<file path="src/rtl/alu_cmd_issuer.sv">
// Command issuer: queues ALU commands in a small FIFO, issues them one at a time
// to an external combinational ALU, and holds each captured result until taken.
module alu_cmd_issuer #(
  parameter int DEPTH = 4,
  parameter int WIDTH = 12
) (
  input  logic                   clk,
  input  logic                   rst,
  input  logic                   cmd_valid,
  output logic                   cmd_ready,
  input  logic [WIDTH-1:0]       cmd_a,
  input  logic [WIDTH-1:0]       cmd_b,
  input  logic [2:0]             cmd_op,
  output logic [WIDTH-1:0]       alu_a,
  output logic [WIDTH-1:0]       alu_b,
  output logic [2:0]             alu_op,
  input  logic [WIDTH-1:0]       alu_z,
  input  logic                   alu_cout,
  input  logic                   alu_sign,
  input  logic                   alu_ov,
  output logic                   res_valid,
  input  logic                   res_ready,
  output logic [WIDTH-1:0]       res_z,
  output logic [2:0]             res_flags,
  output logic [$clog2(DEPTH):0] fifo_count,
  output logic                   busy
);

  localparam int AW = $clog2(DEPTH);
  localparam int CW = AW + 1;
  localparam int EW = 2 * WIDTH + 3;
  localparam logic [CW-1:0] FULL_CNT = CW'(DEPTH);

  typedef enum logic [1:0] {
    IDLE = 2'd0,
    EXEC = 2'd1,
    HOLD = 2'd2
  } state_t;

  logic [EW-1:0]    mem_r [DEPTH];
  logic [AW-1:0]    wr_ptr_r;
  logic [AW-1:0]    rd_ptr_r;
  logic [CW-1:0]    count_r;
  state_t           state_r;
  logic [WIDTH-1:0] alu_a_r;
  logic [WIDTH-1:0] alu_b_r;
  logic [2:0]       alu_op_r;
  logic             res_valid_r;
  logic [WIDTH-1:0] res_z_r;
  logic [2:0]       res_flags_r;
  logic             busy_r;

  logic             push_s;
  logic             pop_s;
  logic [EW-1:0]    head_s;

  // Pop decision uses pre-edge occupancy, so a command pushed into an empty FIFO waits one edge.
  assign cmd_ready = (count_r < FULL_CNT);
  assign push_s    = cmd_valid & cmd_ready;
  assign pop_s     = (state_r == IDLE) && (count_r != {CW{1'b0}});
  assign head_s    = mem_r[rd_ptr_r];

  // FIFO storage write; contents are don't-care while the entry is not occupied.
  always_ff @(posedge clk) begin
    if (push_s) begin
      mem_r[wr_ptr_r] <= {cmd_op, cmd_a, cmd_b};
    end
  end

  // FIFO pointers and occupancy; pointers wrap naturally at the power-of-two depth.
  always_ff @(posedge clk) begin
    if (rst) begin
      wr_ptr_r <= {AW{1'b0}};
      rd_ptr_r <= {AW{1'b0}};
      count_r  <= {CW{1'b0}};
    end else begin
      if (push_s) begin
        wr_ptr_r <= wr_ptr_r + AW'(1);
      end
      if (pop_s) begin
        rd_ptr_r <= rd_ptr_r + AW'(1);
      end
      case ({push_s, pop_s})
        2'b10:   count_r <= count_r + CW'(1);
        2'b01:   count_r <= count_r - CW'(1);
        default: count_r <= count_r;
      endcase
    end
  end

  // Issue FSM with registered ALU operands, result capture and busy flag.
  always_ff @(posedge clk) begin
    if (rst) begin
      state_r     <= IDLE;
      alu_a_r     <= {WIDTH{1'b0}};
      alu_b_r     <= {WIDTH{1'b0}};
      alu_op_r    <= 3'b000;
      res_valid_r <= 1'b0;
      res_z_r     <= {WIDTH{1'b0}};
      res_flags_r <= 3'b000;
      busy_r      <= 1'b0;
    end else begin
      case (state_r)
        IDLE: begin
          if (pop_s) begin
            alu_op_r <= head_s[EW-1 -: 3];
            alu_a_r  <= head_s[2*WIDTH-1 -: WIDTH];
            alu_b_r  <= head_s[WIDTH-1:0];
            busy_r   <= 1'b1;
            state_r  <= EXEC;
          end
        end
        EXEC: begin
          res_z_r     <= alu_z;
          res_flags_r <= {alu_cout, alu_sign, alu_ov};
          res_valid_r <= 1'b1;
          state_r     <= HOLD;
        end
        HOLD: begin
          if (res_ready) begin
            res_valid_r <= 1'b0;
            busy_r      <= 1'b0;
            state_r     <= IDLE;
          end
        end
        default: begin
          res_valid_r <= 1'b0;
          busy_r      <= 1'b0;
          state_r     <= IDLE;
        end
      endcase
    end
  end

  assign alu_a      = alu_a_r;
  assign alu_b      = alu_b_r;
  assign alu_op     = alu_op_r;
  assign res_valid  = res_valid_r;
  assign res_z      = res_z_r;
  assign res_flags  = res_flags_r;
  assign fifo_count = count_r;
  assign busy       = busy_r;

endmodule
</file>
<file path="config.mk">
export PLATFORM = asap7
export DESIGN_NAME = alu_cmd_issuer
export DESIGN_NICKNAME = d
export VERILOG_FILES = /design/src/rtl/alu_cmd_issuer.sv
export SDC_FILE = /design/constraint.sdc
export NUM_CORES = 1
export LEC_CHECK = 0
export BUFFER_PORTS_ARGS = -buffer_cell BUFx2_ASAP7_75t_R
export CORE_MARGIN = 0.5
export CORE_UTILIZATION = 53
export CORNER = WC
export DETAILED_ROUTE_END_ITERATION = 8
export PLACE_DENSITY_LB_ADDON = 0.3
export SYNTH_ARGS = -nofsm -noshare
export SYNTH_HDL_FRONTEND = slang
export SYNTH_SLANG_ARGS = --single-unit
</file>
<file path="constraint.sdc">
# times in ps, capacitances in fF
create_clock -name clk -period 330 [get_ports clk]
set_input_delay 33 -clock clk [delete_from_list [all_inputs] [get_ports clk]]
set_output_delay 33 -clock clk [all_outputs]
set_load 2 [all_outputs]
</file>
## After elaboration in Yosys (flattened, before gate mapping)

Memories as Yosys holds them, arrays and structs flattened. A register that Yosys moved wholly into a read port is not among the register bits.
Index checks and enable logic that the tools add are counted.
W data, S select, Z words.

| word-level totals | value |
|---|---|
| register bits after elaboration | 26 |
| memory bits (writable) | 108 |
| input bits | 46 |
| output and inout bits | 48 |
| word-level logic and storage cells | 41 |
| memories kept | 1 |

| operators by class | value |
|---|---|
| $add $sub $neg | 4 |
| order comparisons | 1 |
| eq/ne operators | 6 |
| mux-type cells | 10 |
| bitwise gates (word level) | 3 |
| reduce and logical (&&, ||, !) cells | 8 |

Memories:

| name | depth | bits a word | read ports | clocked after memory_dff | write ports | RTL line | RTL |
|---|---|---|---|---|---|---|---|
| mem_r | 4 | 27 | 1 | 1 | 1 | 40 | `logic [EW-1:0] mem_r [DEPTH];` |

Operator list:

| operator | count |
|---|---|
| $pmux W1 S3 | 2 |
| $pmux W2 S3 | 1 |
| $pmux W3 S2 | 1 |
| $reduce_and A2 Y1 | 3 |
| $add A2 B1 Y2 const B | 2 |
| $eq A2 B1 Y1 const B | 2 |
| $eq A2 B2 Y1 const B | 2 |
| $mux W1 | 4 |
| $mux W2 | 2 |
| $ne A2 B2 Y1 const B | 2 |
| $add A3 B1 Y3 const B | 1 |
| $lt A3 B3 Y1 const B | 1 |
| $reduce_and A3 Y1 | 1 |
| $reduce_bool A3 Y1 | 1 |
| $sub A3 B1 Y3 const B | 1 |
| $logic_not A2 Y1 | 1 |
| $not A1 Y1 | 2 |
| $reduce_bool A2 Y1 | 1 |
| $and A1 B1 Y1 | 1 |
| $logic_and A1 B1 Y1 | 1 |

## Logic depth before layout (Yosys ltp)

Gate-level depths: netlist of the first run.

| logic depth | value |
|---|---|
| depth in word-level cells | 4 |
| depth in mapped cells | 6 |
| gate-level depth less buffers | 4 |

## Worst setup path before layout of the first run

No wires, ideal clock.

| timing path | value |
|---|---|
| path kind | register -> register |
| start point | register count_r[2], in the netlist fifo_count[2] |
| end point | memory mem_r[3][10] (netlist name) |
| library setup time | 28.2 ps |
| arrival time | 330.0 ps |
| path slack | -28.2 ps |
| cell stages (with the launch flop) | 7 |
| path buffers | 2 |
| path through | DFFHQNx1 -> NAND2x2 -> OR3x1 -> BUFx6f -> BUFx12f -> NAND2x1 -> OA21x2 |

| on the way | value |
|---|---|
| cells in the longest elaborated chain, start to end | 4 |

Ends and longest elaborated chain:

| item | RTL line | RTL |
|---|---|---|
| start: declaration | 43 | `logic [CW-1:0] count_r;` |
| start signal: assignment | 75 | `count_r <= {CW{1'b0}};` |
| start signal: assignment | 84 | `2'b10: count_r <= count_r + CW'(1);` |
| start signal: assignment | 85 | `2'b01: count_r <= count_r - CW'(1);` |
| $lt A3 B3 Y1 | 58 | `assign cmd_ready = (count_r < FULL_CNT);` |
| $and A1 B1 Y1 | 59 | `assign push_s = cmd_valid & cmd_ready;` |
| $mux W1 | 65 | `if (push_s) begin` |
| $mux W1 (not written as such) | 66 | `mem_r[wr_ptr_r] <= {cmd_op, cmd_a, cmd_b};` |
| end: declaration | 40 |  |

Every way passes these cells.

## Worst setup path in the final report of the first run

| timing path | value |
|---|---|
| start point | register count_r[2], in the netlist fifo_count[2] |
| end point | memory mem_r[3][20] (netlist name) |

The elaborated chain is that of the path after synthesis.

==> results_dict.tcl, run 1 <==
set metrics [dict create \
    start_kind "register" \
    yosys_warnings 1 \
    crit_buf_inv 2 \
    vias 7572 \
    die_w_um 15.06 \
    worst_pin_slew_ps 91.63 \
    cts_root_buffer "BUFx4" \
    hold_viol_final 0 \
    synthArstFlopShare 0 \
    grt_max_degree 29 \
    netlist_instances 814 \
    grt_pass1_wl_um 3213 \
    synth-seq-cells 161 \
    n_antenna_cell 0 \
    netlist_area_sq_um 104.7 \
    antenna_left 0 \
    cp_data_required_time_ps 432 \
    synth_top_area_cell "DFFHQNx1" \
    power_frac_seq 0.389 \
    clkTransAtPathRegs_ps 25 \
    clkLatencyLatePin_ps 124 \
    drt_pre_antenna_iters 3 \
    start_util 0.5438 \
    clk_path_buf_depth 2 \
    synth_cell_types 27 \
    dr.first_iter.drc_count 104 \
    clockPowerShare 0.198 \
    vdd_drop_max_mv 5.157 \
    fin_ws_ps -28.50 \
    dpl.hpwl_um 1172 \
    clock_skew_ps 8.416 \
    drc_errors 0 \
    switching_share 0.3026 \
    synthTopCellsByArea "DFFHQNx1 45%, NAND2x1 9.4%, AO21x1 8.0%" \
    yosysMostFrequentCell "DFFHQNx1" \
    grt_use_total 0.1101 \
    io_buffers 93 \
    final_cells 1161 \
    setup_violations 112 \
    grt_pass1_vias 6706 \
    wl_um 2088 \
    die_height_um 15.06 \
    cts_sinks 161 \
    routabilityCongestion 0.5379 \
    max_stage_delay_ps 97 \
    violations "negative setup slack" \
    die_area_sq_um 226.7 \
    period_minus_slack_ps 358.5 \
    layout-drive-gt1-share 0.4618 \
    critical_path.top_delay_family "simple AND/OR/NAND/NOR gates" \
    io_pins 94 \
    critPathSlowestCell "DFFHQNx2" \
    critPathCaptureType "register" \
    yosysSeqAreaShare 0.4483 \
    p_int_uw 1503 \
    cts_made_buffers 17 \
    n_fill_cell 955 \
    power.total_uw 2157 \
    cts_tree "done" \
    avgSynthCellArea_sq_um 0.1287 \
    areaGrowthSynthToFinish_pct 27.20 \
    ys.flop_type "DFFHQNx1" \
    maxSlewHeadroom 0.7137 \
    dp_cells 979 \
    fin_crit_sh 1.086 \
    rsz0062_at_grt "yes" \
    yosysTopAreaCellShare 0.4483 \
    via_per_inst 6.522 \
    p_leak_uw 1.754 \
    switching_power_uw 652.7 \
    fmax_mhz 2789 \
    path_max_fanout 24 \
    worstPathCellList "BUFx6f -> NAND2x2 -> OR3x2 -> BUFx10 -> NAND2x2 -> OA21x2" \
    cp_data_arrival_time_ps 460 \
    fp-row-count 51 \
    syn-num-nets 860 \
    overflow 0 \
    cpMostUsedCell "NAND2x2" \
    worstSetupPathType "reg2reg" \
    maxSlewViolCount 0 \
    core_sq_um 192.6 \
    status "complete, but fails checks" \
    synthTopCellsByCount "161 x DFFHQNx1, 112 x NAND2x1, 106 x INVx1, 96 x AO21x1, 83 x NOR2x1" \
    wire_per_inst_um 1.798 \
    hold_class "in2reg" \
    maxCapViolCount 0 \
    nNetsFinal 1092 \
    p_per_area_nw_per_um2 16190 \
    htreeDepth 4 \
    p_comb_frac 0.413 \
]
## cells in the final DEF, fill, tap and decap left out, types with 2 or more instances in the layout
cell type	instances
AND2x2	4
AND3x1	10
AND3x2	19
AND4x2	3
AO21x1	96
BUFx10	22
BUFx12f	16
BUFx2	227
BUFx3	11
BUFx4	3
BUFx4f	6
BUFx6f	25
DFFHQNx1	159
INVx1	102
INVx2	3
INVx3	6
NAND2x1	88
NAND2x2	25
NOR2x1	81
NOR2x2	2
OA211x2	71
OA21x2	33
OR2x6	2
OR3x1	29
XNOR2x2	4
## power by group through the flow
stage,Sequential (uW),Combinational [uW],Clock [uW]
floorplan,839,711,0
global placement,851,781,0
detailed placement,851,787,0
CTS,837,844,428
global route,849,933,443
finish,840,891,426
## per-stage QoR
step                cell area [sq um]  setup TNS (ps)  worst slack (ps)  utilization  hold slack [ps]
floorplan                       106.1          -760.7            -21.90            -            45.72
global placement                112.2          -351.1            -14.35       0.5824            70.75
detailed placement              112.2          -296.2            -18.38       0.5824            69.72
CTS                             129.2           -1954            -26.02       0.6708           0.1217
global route                    133.2           -2585            -36.49       0.6917          -0.3325
finish                          133.2           -1689            -28.50       0.6917            5.860
## metal layers
metal	routed length, um	GRT usage	vias up	part of all wire
M6	0	0	0	0
M1	-	-	3085	-
M7	0	0	-	0
M3	1038	0.2190	404	0.50
M5	43	0.03183	0	0.021
M4	188	0.02351	61	0.090
M2	817	0.2637	4022	0.39
## final timing paths
check            endpoint  slack [ps]  cells after the start           from
max          mem_r[3][20]         -29                      6  fifo_count[2]
min          mem_r[1][12]           6                      4       cmd_a[0]
max reg2reg  mem_r[3][20]         -29                      6  fifo_count[2]
min reg2reg   mem_r[3][0]          97                      2    mem_r[3][0]
## logic make-up (layout without fill, tap and decap cells)
group	Yosys count	count (layout)	synth area share
buffers and inverters	180	424	0.1227
AOI/OAI and AO/OA	202	202	0.1942
and+or+nand+nor	266	267	0.2272
DFF	161	161	0.4483
xor gates and xnor gates	5	5	0.007657
## sequential cells by signal, indices dropped and copies added, names as in the netlist, 3 cells and up
signal and flops:
fifo_count 3, res_z 12, alu_a 12, mem_r 108, alu_b 12, alu_op 3
res_flags 3
## area by class of cell
class	instances	area, sq um	share of cell area
sequential	161	46.99	0.3527
multi-input combinational	474	46.70	0.3506
timing repair buffer	284	26.08	0.1958
clock buffer	27	5.205	0.03907
inverter	108	4.870	0.03655
tap	102	2.974	0.02233
clock inverter	5	0.3937	0.002955
## worst reg2reg max path, delay by kind of cell, from the launching register on
kind | cells | stage delay [ps]
and+or+nand+nor | 3 | 116
DFF | 1 | 97
buffers and inverters | 2 | 90
AOI/OAI and AO/OA | 1 | 33
## timing repair
item                                    CTS  global route
setup buffers                             5            14
endpoints found under the setup margin  125           144
pin swaps                                 0             2
endpoints found under the hold margin   129            21
gates cloned                              9             4
resized for setup                        52            47
hold buffers                            112             7
No activity file was read; power rests on OpenSTA's default activity.
==> inputs of run 2 (changes only) <==
==> constraint.sdc (replaced) <==
# times in ps, capacitances in fF
create_clock -name clk -period 330 [get_ports clk]
set_input_delay 16.5 -clock clk [delete_from_list [all_inputs] [get_ports clk]]
set_output_delay 16.5 -clock clk [all_outputs]
set_load 2 [all_outputs]
==> results_dict.tcl, run 2 (synthesized netlist as in run 1, its figures left out) <==
set metrics [dict create \
    largest_reg_flops 108 \
    drt_pre_antenna_iters 4 \
    worst_pin_slew_ps 100.8 \
    maxCapViolCount 0 \
    n_antenna_cell 0 \
    clkLatencyLatePin_ps 125 \
    power.total_uw 2201 \
    fp-row-count 51 \
    drc_errors 0 \
    cts_made_buffers 17 \
    io_pins 94 \
    die_w_um 15.06 \
    areaGrowthSynthToFinish_pct 28.96 \
    die_height_um 15.06 \
    finalSetupTns_ps -1248 \
    p_per_area_nw_per_um2 16290 \
    switching_share 0.3014 \
    nNetsFinal 1101 \
    path_max_fanout 7 \
    regMostFlops "mem_r" \
    clockPowerShare 0.206 \
    max_stage_delay_ps 105 \
    period_minus_slack_ps 349.1 \
    p_int_uw 1536 \
    rsz0062_at_grt "yes" \
    hold_class "in2reg" \
    grt_pass1_wl_um 3288 \
    grt_max_degree 31 \
    m3_length_um 1054 \
    htreeDepth 4 \
    clk_path_buf_depth 2 \
    maxSlewHeadroom 0.6849 \
    die_area_sq_um 226.7 \
    fin_area_sq_um 135.1 \
    via_per_inst 6.531 \
    cp_data_required_time_ps 445 \
    fin_ws_ps -19.14 \
    worstSetupPathType "reg2reg" \
    core_sq_um 192.6 \
    clkTransAtPathRegs_ps 24 \
    fmax_mhz 2864 \
    grt_use_total 0.1121 \
    antenna_left 0 \
    postPlaceCellArea_sq_um 112.1 \
    cp_data_arrival_time_ps 465 \
    p_leak_uw 1.790 \
    cts_root_buffer "BUFx4" \
    start_util 0.5438 \
    setup_violations 138 \
    power_frac_seq 0.382 \
    cts_tree "done" \
    wl_um 2119 \
    layout-drive-gt1-share 0.4803 \
    io_buffers 93 \
    vdd_drop_max_mv 6.243 \
    wire_per_inst_um 1.811 \
    critPathCaptureType "register" \
    final_common_cell "BUFx2" \
    start_kind "register" \
    vias 7641 \
    hold_viol_final 0 \
    maxSlewViolCount 0 \
    p_comb_frac 0.412 \
    critPathSlowestCell "DFFHQNx2" \
    dr_wl_m4_um 194 \
    dr.first_iter.drc_count 126 \
    fin_crit_sh 1.058 \
    grt_pass1_vias 6979 \
    routabilityCongestion 0.5337 \
    status "complete, but fails checks" \
    clock_skew_ps 8.157 \
    violations "negative setup slack" \
    dpl.hpwl_um 1172 \
    final_cell_mix "242 x BUFx2, 159 x DFFHQNx1, 102 x INVx1" \
    r2r_slack_ps -19 \
    cts_sinks 161 \
    worstPathCellList "BUFx3 -> AND4x2 -> BUFx6f -> BUFx12f -> NOR2x1 -> AO21x1" \
    switching_power_uw 663.2 \
    overflow 0 \
    m2_length_um 831 \
]
run 2: cell count changes in the layout (fill, tap and decap cells not counted), sizes merged:
cell,delta
INV,-1
BUF,+10
run 2: power by group through the flow:
stage	sequential (uW)	combinational (uW)	clock [uW]
floorplan	839	711	0
global placement	851	784	0
detailed placement	851	791	0
CTS	837	880	456
global route	850	950	471
finish	841	906	454
run 2: worst max-delay path, delay by kind of cell (launching register included):
family	cells	cell delay (ps)
compound gates	1	35
buf+inv	3	113
flops	1	105
simple gates	2	84
run 2: metal layers:
metal	global-route usage	part of all wire	vias up
M1	-	-	3103
M2	0.2684	0.39	4072
M3	0.2242	0.50	411
M4	0.02542	0.092	55
M5	0.02858	0.018	0
M6	0	0	0
M7	0	0	-
run 2: repair_timing:
item | 4_1_cts | 5_1_grt
hold buffers | 136 | 0
setup endpoints to repair | 112 | 147
gates cloned | 8 | 6
setup buffers | 3 | 6
resized for setup | 66 | 46
hold endpoints to repair | 141 | 0
pin swaps | 24 | 14
run 2: area by class of cell:
cell class | instances | area [sq um]
Fill cell | 992 | 57.53
Clock buffer | 28 | 5.745
Sequential cell | 161 | 46.99
Inverter | 108 | 4.841
Tap cell | 102 | 2.974
Clock inverter | 4 | 0.2916
Timing Repair Buffer | 293 | 26.64
Multi-Input combinational cell | 474 | 47.57
run 2: path summary, 6_finish.rpt:
check	from	endpoint	depth (start not counted)
max reg2reg	fifo_count[2]	mem_r[1][23]	6
min	res_ready	state_r[1]	6
min reg2reg	mem_r[3][1]	mem_r[3][1]	2
max	fifo_count[2]	mem_r[1][23]	6
run 2: metrics by stage:
step | hold WS (ps) | utilization | setup slack (ps) | std cells
floorplan | 29.22 | - | -21.90 | 814
global placement | 53.87 | 0.5823 | -14.05 | 979
detailed placement | 54.16 | 0.5823 | -21.43 | 979
CTS | 0.4953 | 0.6854 | -11.10 | 1158
global route | 0.3063 | 0.7013 | -24.34 | 1170
finish | 3.892 | 0.7013 | -19.14 | 1170
==> inputs of run 3 (changes only) <==
Settings changed: ABC_AREA from default to 1.
==> results_dict.tcl, run 3 <==
set metrics [dict create \
    status "complete, but fails checks" \
    violations "negative setup slack" \
    switching_share 0.3102 \
    clk_path_buf_depth 2 \
    fp-row-count 51 \
    core_sq_um 191.8 \
    maxCapViolCount 0 \
    wl_um 2203 \
    fmax_mhz 2725 \
    p_comb_frac 0.437 \
    yosysMostFrequentCell "DFFHQNx1" \
    ys.flop_type "DFFHQNx1" \
    routabilityCongestion 0.5806 \
    synth_cell_types 24 \
    clock_skew_ps 8.226 \
    grt_use_total 0.1184 \
    endpoint "mem_r[0][3]" \
    maxSlewHeadroom 0.5232 \
    r2r_slack_ps -37 \
    largest_reg_flops 108 \
    power_frac_seq 0.361 \
    dpl.hpwl_um 1291 \
    avgSynthCellArea_sq_um 0.1280 \
    hold_class "in2reg" \
    yosysTopAreaCellShare 0.4532 \
    die_area_sq_um 224.4 \
    synthArstFlopShare 0 \
    startpoint "fifo_count[2]" \
    areaGrowthSynthToFinish_pct 36.19 \
    vias 7884 \
    hold_start "rst" \
    cpMostUsedCell "NAND2x2" \
    synth-seq-cells 161 \
    synth_compound_area_frac 0.2660 \
    synthTopCellsByCount "161 x DFFHQNx1, 128 x OA21x2, 104 x NOR2x1, 100 x AO21x1, 92 x INVx1" \
    grt_max_degree 35 \
    max_stage_delay_ps 87 \
    period_minus_slack_ps 367.0 \
    critPathCaptureType "register" \
    wire_per_inst_um 1.837 \
    regMostFlops "mem_r" \
    start_util 0.5400 \
    synth_fa_ha_area_frac 0 \
    die_height_um 14.98 \
    clkLatencyLatePin_ps 123 \
    htreeDepth 4 \
    io_pins 94 \
    synth-simple-area-share 0.1906 \
    rr_worst_depth 7 \
    critical_path.top_delay_family "simple AND/OR/NAND/NOR gates" \
    cts_made_buffers 17 \
    path_max_fanout 5 \
    fin_ws_ps -37.01 \
    antenna_left 0 \
    nNetsFinal 1130 \
    clockPowerShare 0.202 \
    via_per_inst 6.575 \
    final_cell_mix "248 x BUFx2, 160 x DFFHQNx1, 128 x OA21x2" \
    dp_cells 999 \
    r2r-start "fifo_count[2]" \
    rsz0062_at_grt "yes" \
    cts_root_buffer "BUFx4" \
    crit_buf_inv 3 \
    syn-num-nets 855 \
    yosys_warnings 1 \
    final_util 0.7354 \
    timing.rr.end "mem_r[0][3]" \
    fin_crit_sh 1.112 \
    io_buffers 93 \
    p_per_area_nw_per_um2 16660 \
    critPathSlowestCell "DFFHQNx1" \
    cp_num_cells 7 \
    hold_viol_final 0 \
    layout-drive-gt1-share 0.5524 \
    p_int_uw 1619 \
    drt_pre_antenna_iters 4 \
    cts_sinks 161 \
    synthTopCellsByArea "DFFHQNx1 45%, OA21x2 13%, NOR2x1 8.8%" \
    worstSetupPathType "reg2reg" \
    switching_power_uw 728.9 \
    setup_violations 139 \
    drc_errors 0 \
    finalSetupTns_ps -3520 \
    maxSlewViolCount 0 \
    synthXorXnorAreaFrac 0 \
    worstPathCellList "BUFx3 -> NAND2x2 -> OR3x2 -> BUFx6f -> BUFx12f -> NAND2x2 -> OA21x2" \
    n_antenna_cell 0 \
    clkTransAtPathRegs_ps 25 \
    grt_pass1_vias 7596 \
    grt_pass1_wl_um 3484 \
    netlist_area_sq_um 103.6 \
    overflow 0 \
    final_common_cell "BUFx2" \
    synth_comb_area_leader "compound AO/OA/AOI/OAI gates" \
    start_kind "register" \
    die_w_um 14.98 \
    netlist_instances 809 \
    yosysSeqAreaShare 0.4532 \
    cp_data_arrival_time_ps 468 \
    vdd_drop_max_mv 6.682 \
    power.total_uw 2350 \
    dr.first_iter.drc_count 128 \
    worst_pin_slew_ps 152.6 \
    final_cells 1199 \
    cts_tree "done" \
    p_leak_uw 1.890 \
    synth_top_area_cell "DFFHQNx1" \
    cp_data_required_time_ps 431 \
]
==> run 3: cell types whose count changed in the layout (fill, tap and decap cells not counted), sizes merged, moves of 12 or more <==
cell	previous run	this run
NAND2	113	79
BUF	321	337
NOR2	83	105
INV	112	98
OR3	30	14
AND2	4	16
AND3	29	5
AOI21	1	26
OA211	71	0
AO21	96	122
OA21	33	128
==> run 3: layer usage <==
metal | vias to the layer above | GRT usage | routed length, um
M1 | 3140 | - | -
M2 | 4237 | 0.2718 | 824
M3 | 430 | 0.2483 | 1134
M4 | 77 | 0.02625 | 190
M5 | 0 | 0.02834 | 53
M6 | 0 | 0 | 0
M7 | - | 0 | 0
==> run 3: worst min-delay path: stages <==
cell	delay, ps
BUFx2	20
BUFx2	26
INVx1	17
BUFx2	44
OAI21x1	17
AOI21x1	12
==> run 3: cell families (layout without fill, tap and decap cells) <==
kind of cell | after synthesis | count (layout)
buffers and inverters | 149 | 435
AOI/OAI and AO/OA | 280 | 280
and+or+nand+nor | 219 | 221
DFF | 161 | 161
==> run 3: area by class of cell <==
cell class / count / area [sq um]
Clock inverter: 2 / 0.1458
Inverter: 96 / 4.403
Clock buffer: 30 / 6.240
Timing Repair Buffer: 307 / 27.51
Multi-Input combinational cell: 501 / 52.82
Fill cell: 822 / 50.77
Sequential cell: 161 / 46.98
Tap cell: 102 / 2.974
==> run 3: how the worst min path moves through the flow <==
stage	end	cells past startpoint	slack (ps)
4_1_cts	fifo_count[0]	6	2
3_5_place_dp	res_flags[2]	2	59
6_report	fifo_count[0]	6	8
3_3_place_gp	res_z[0]	2	59
2_1_floorplan	mem_r[2][0]	1	29
5_1_grt	res_flags[0]	5	1
==> run 3: power by group through the flow <==
stage	clock network, uW	registers [uW]	logic, uW
3_3_place_gp	0	857	863
2_1_floorplan	0	846	740
4_1_cts	477	844	992
6_report	476	849	1030
3_5_place_dp	0	860	876
5_1_grt	491	856	1070
==> run 3: per-stage QoR <==
| step | hold WS (ps) | area [sq um] | worst slack [ps] |
|---|---|---|---|
| floorplan | 28.51 | 109.8 | -43.61 |
| finish | 7.816 | 141.1 | -37.01 |
| global route | 1.200 | 141.1 | -45.58 |
| detailed placement | 59.50 | 117.6 | -40.15 |
| CTS | 2.437 | 137.9 | -31.30 |
| global placement | 59.01 | 117.6 | -32.54 |
==> run 3: what timing repair did <==
item	CTS	global route
hold endpoints to repair	149	0
cloned	10	6
setup buffers	13	9
pin swaps	13	7
resized for setup	54	41
setup endpoints to repair	144	147
hold buffers	132	0
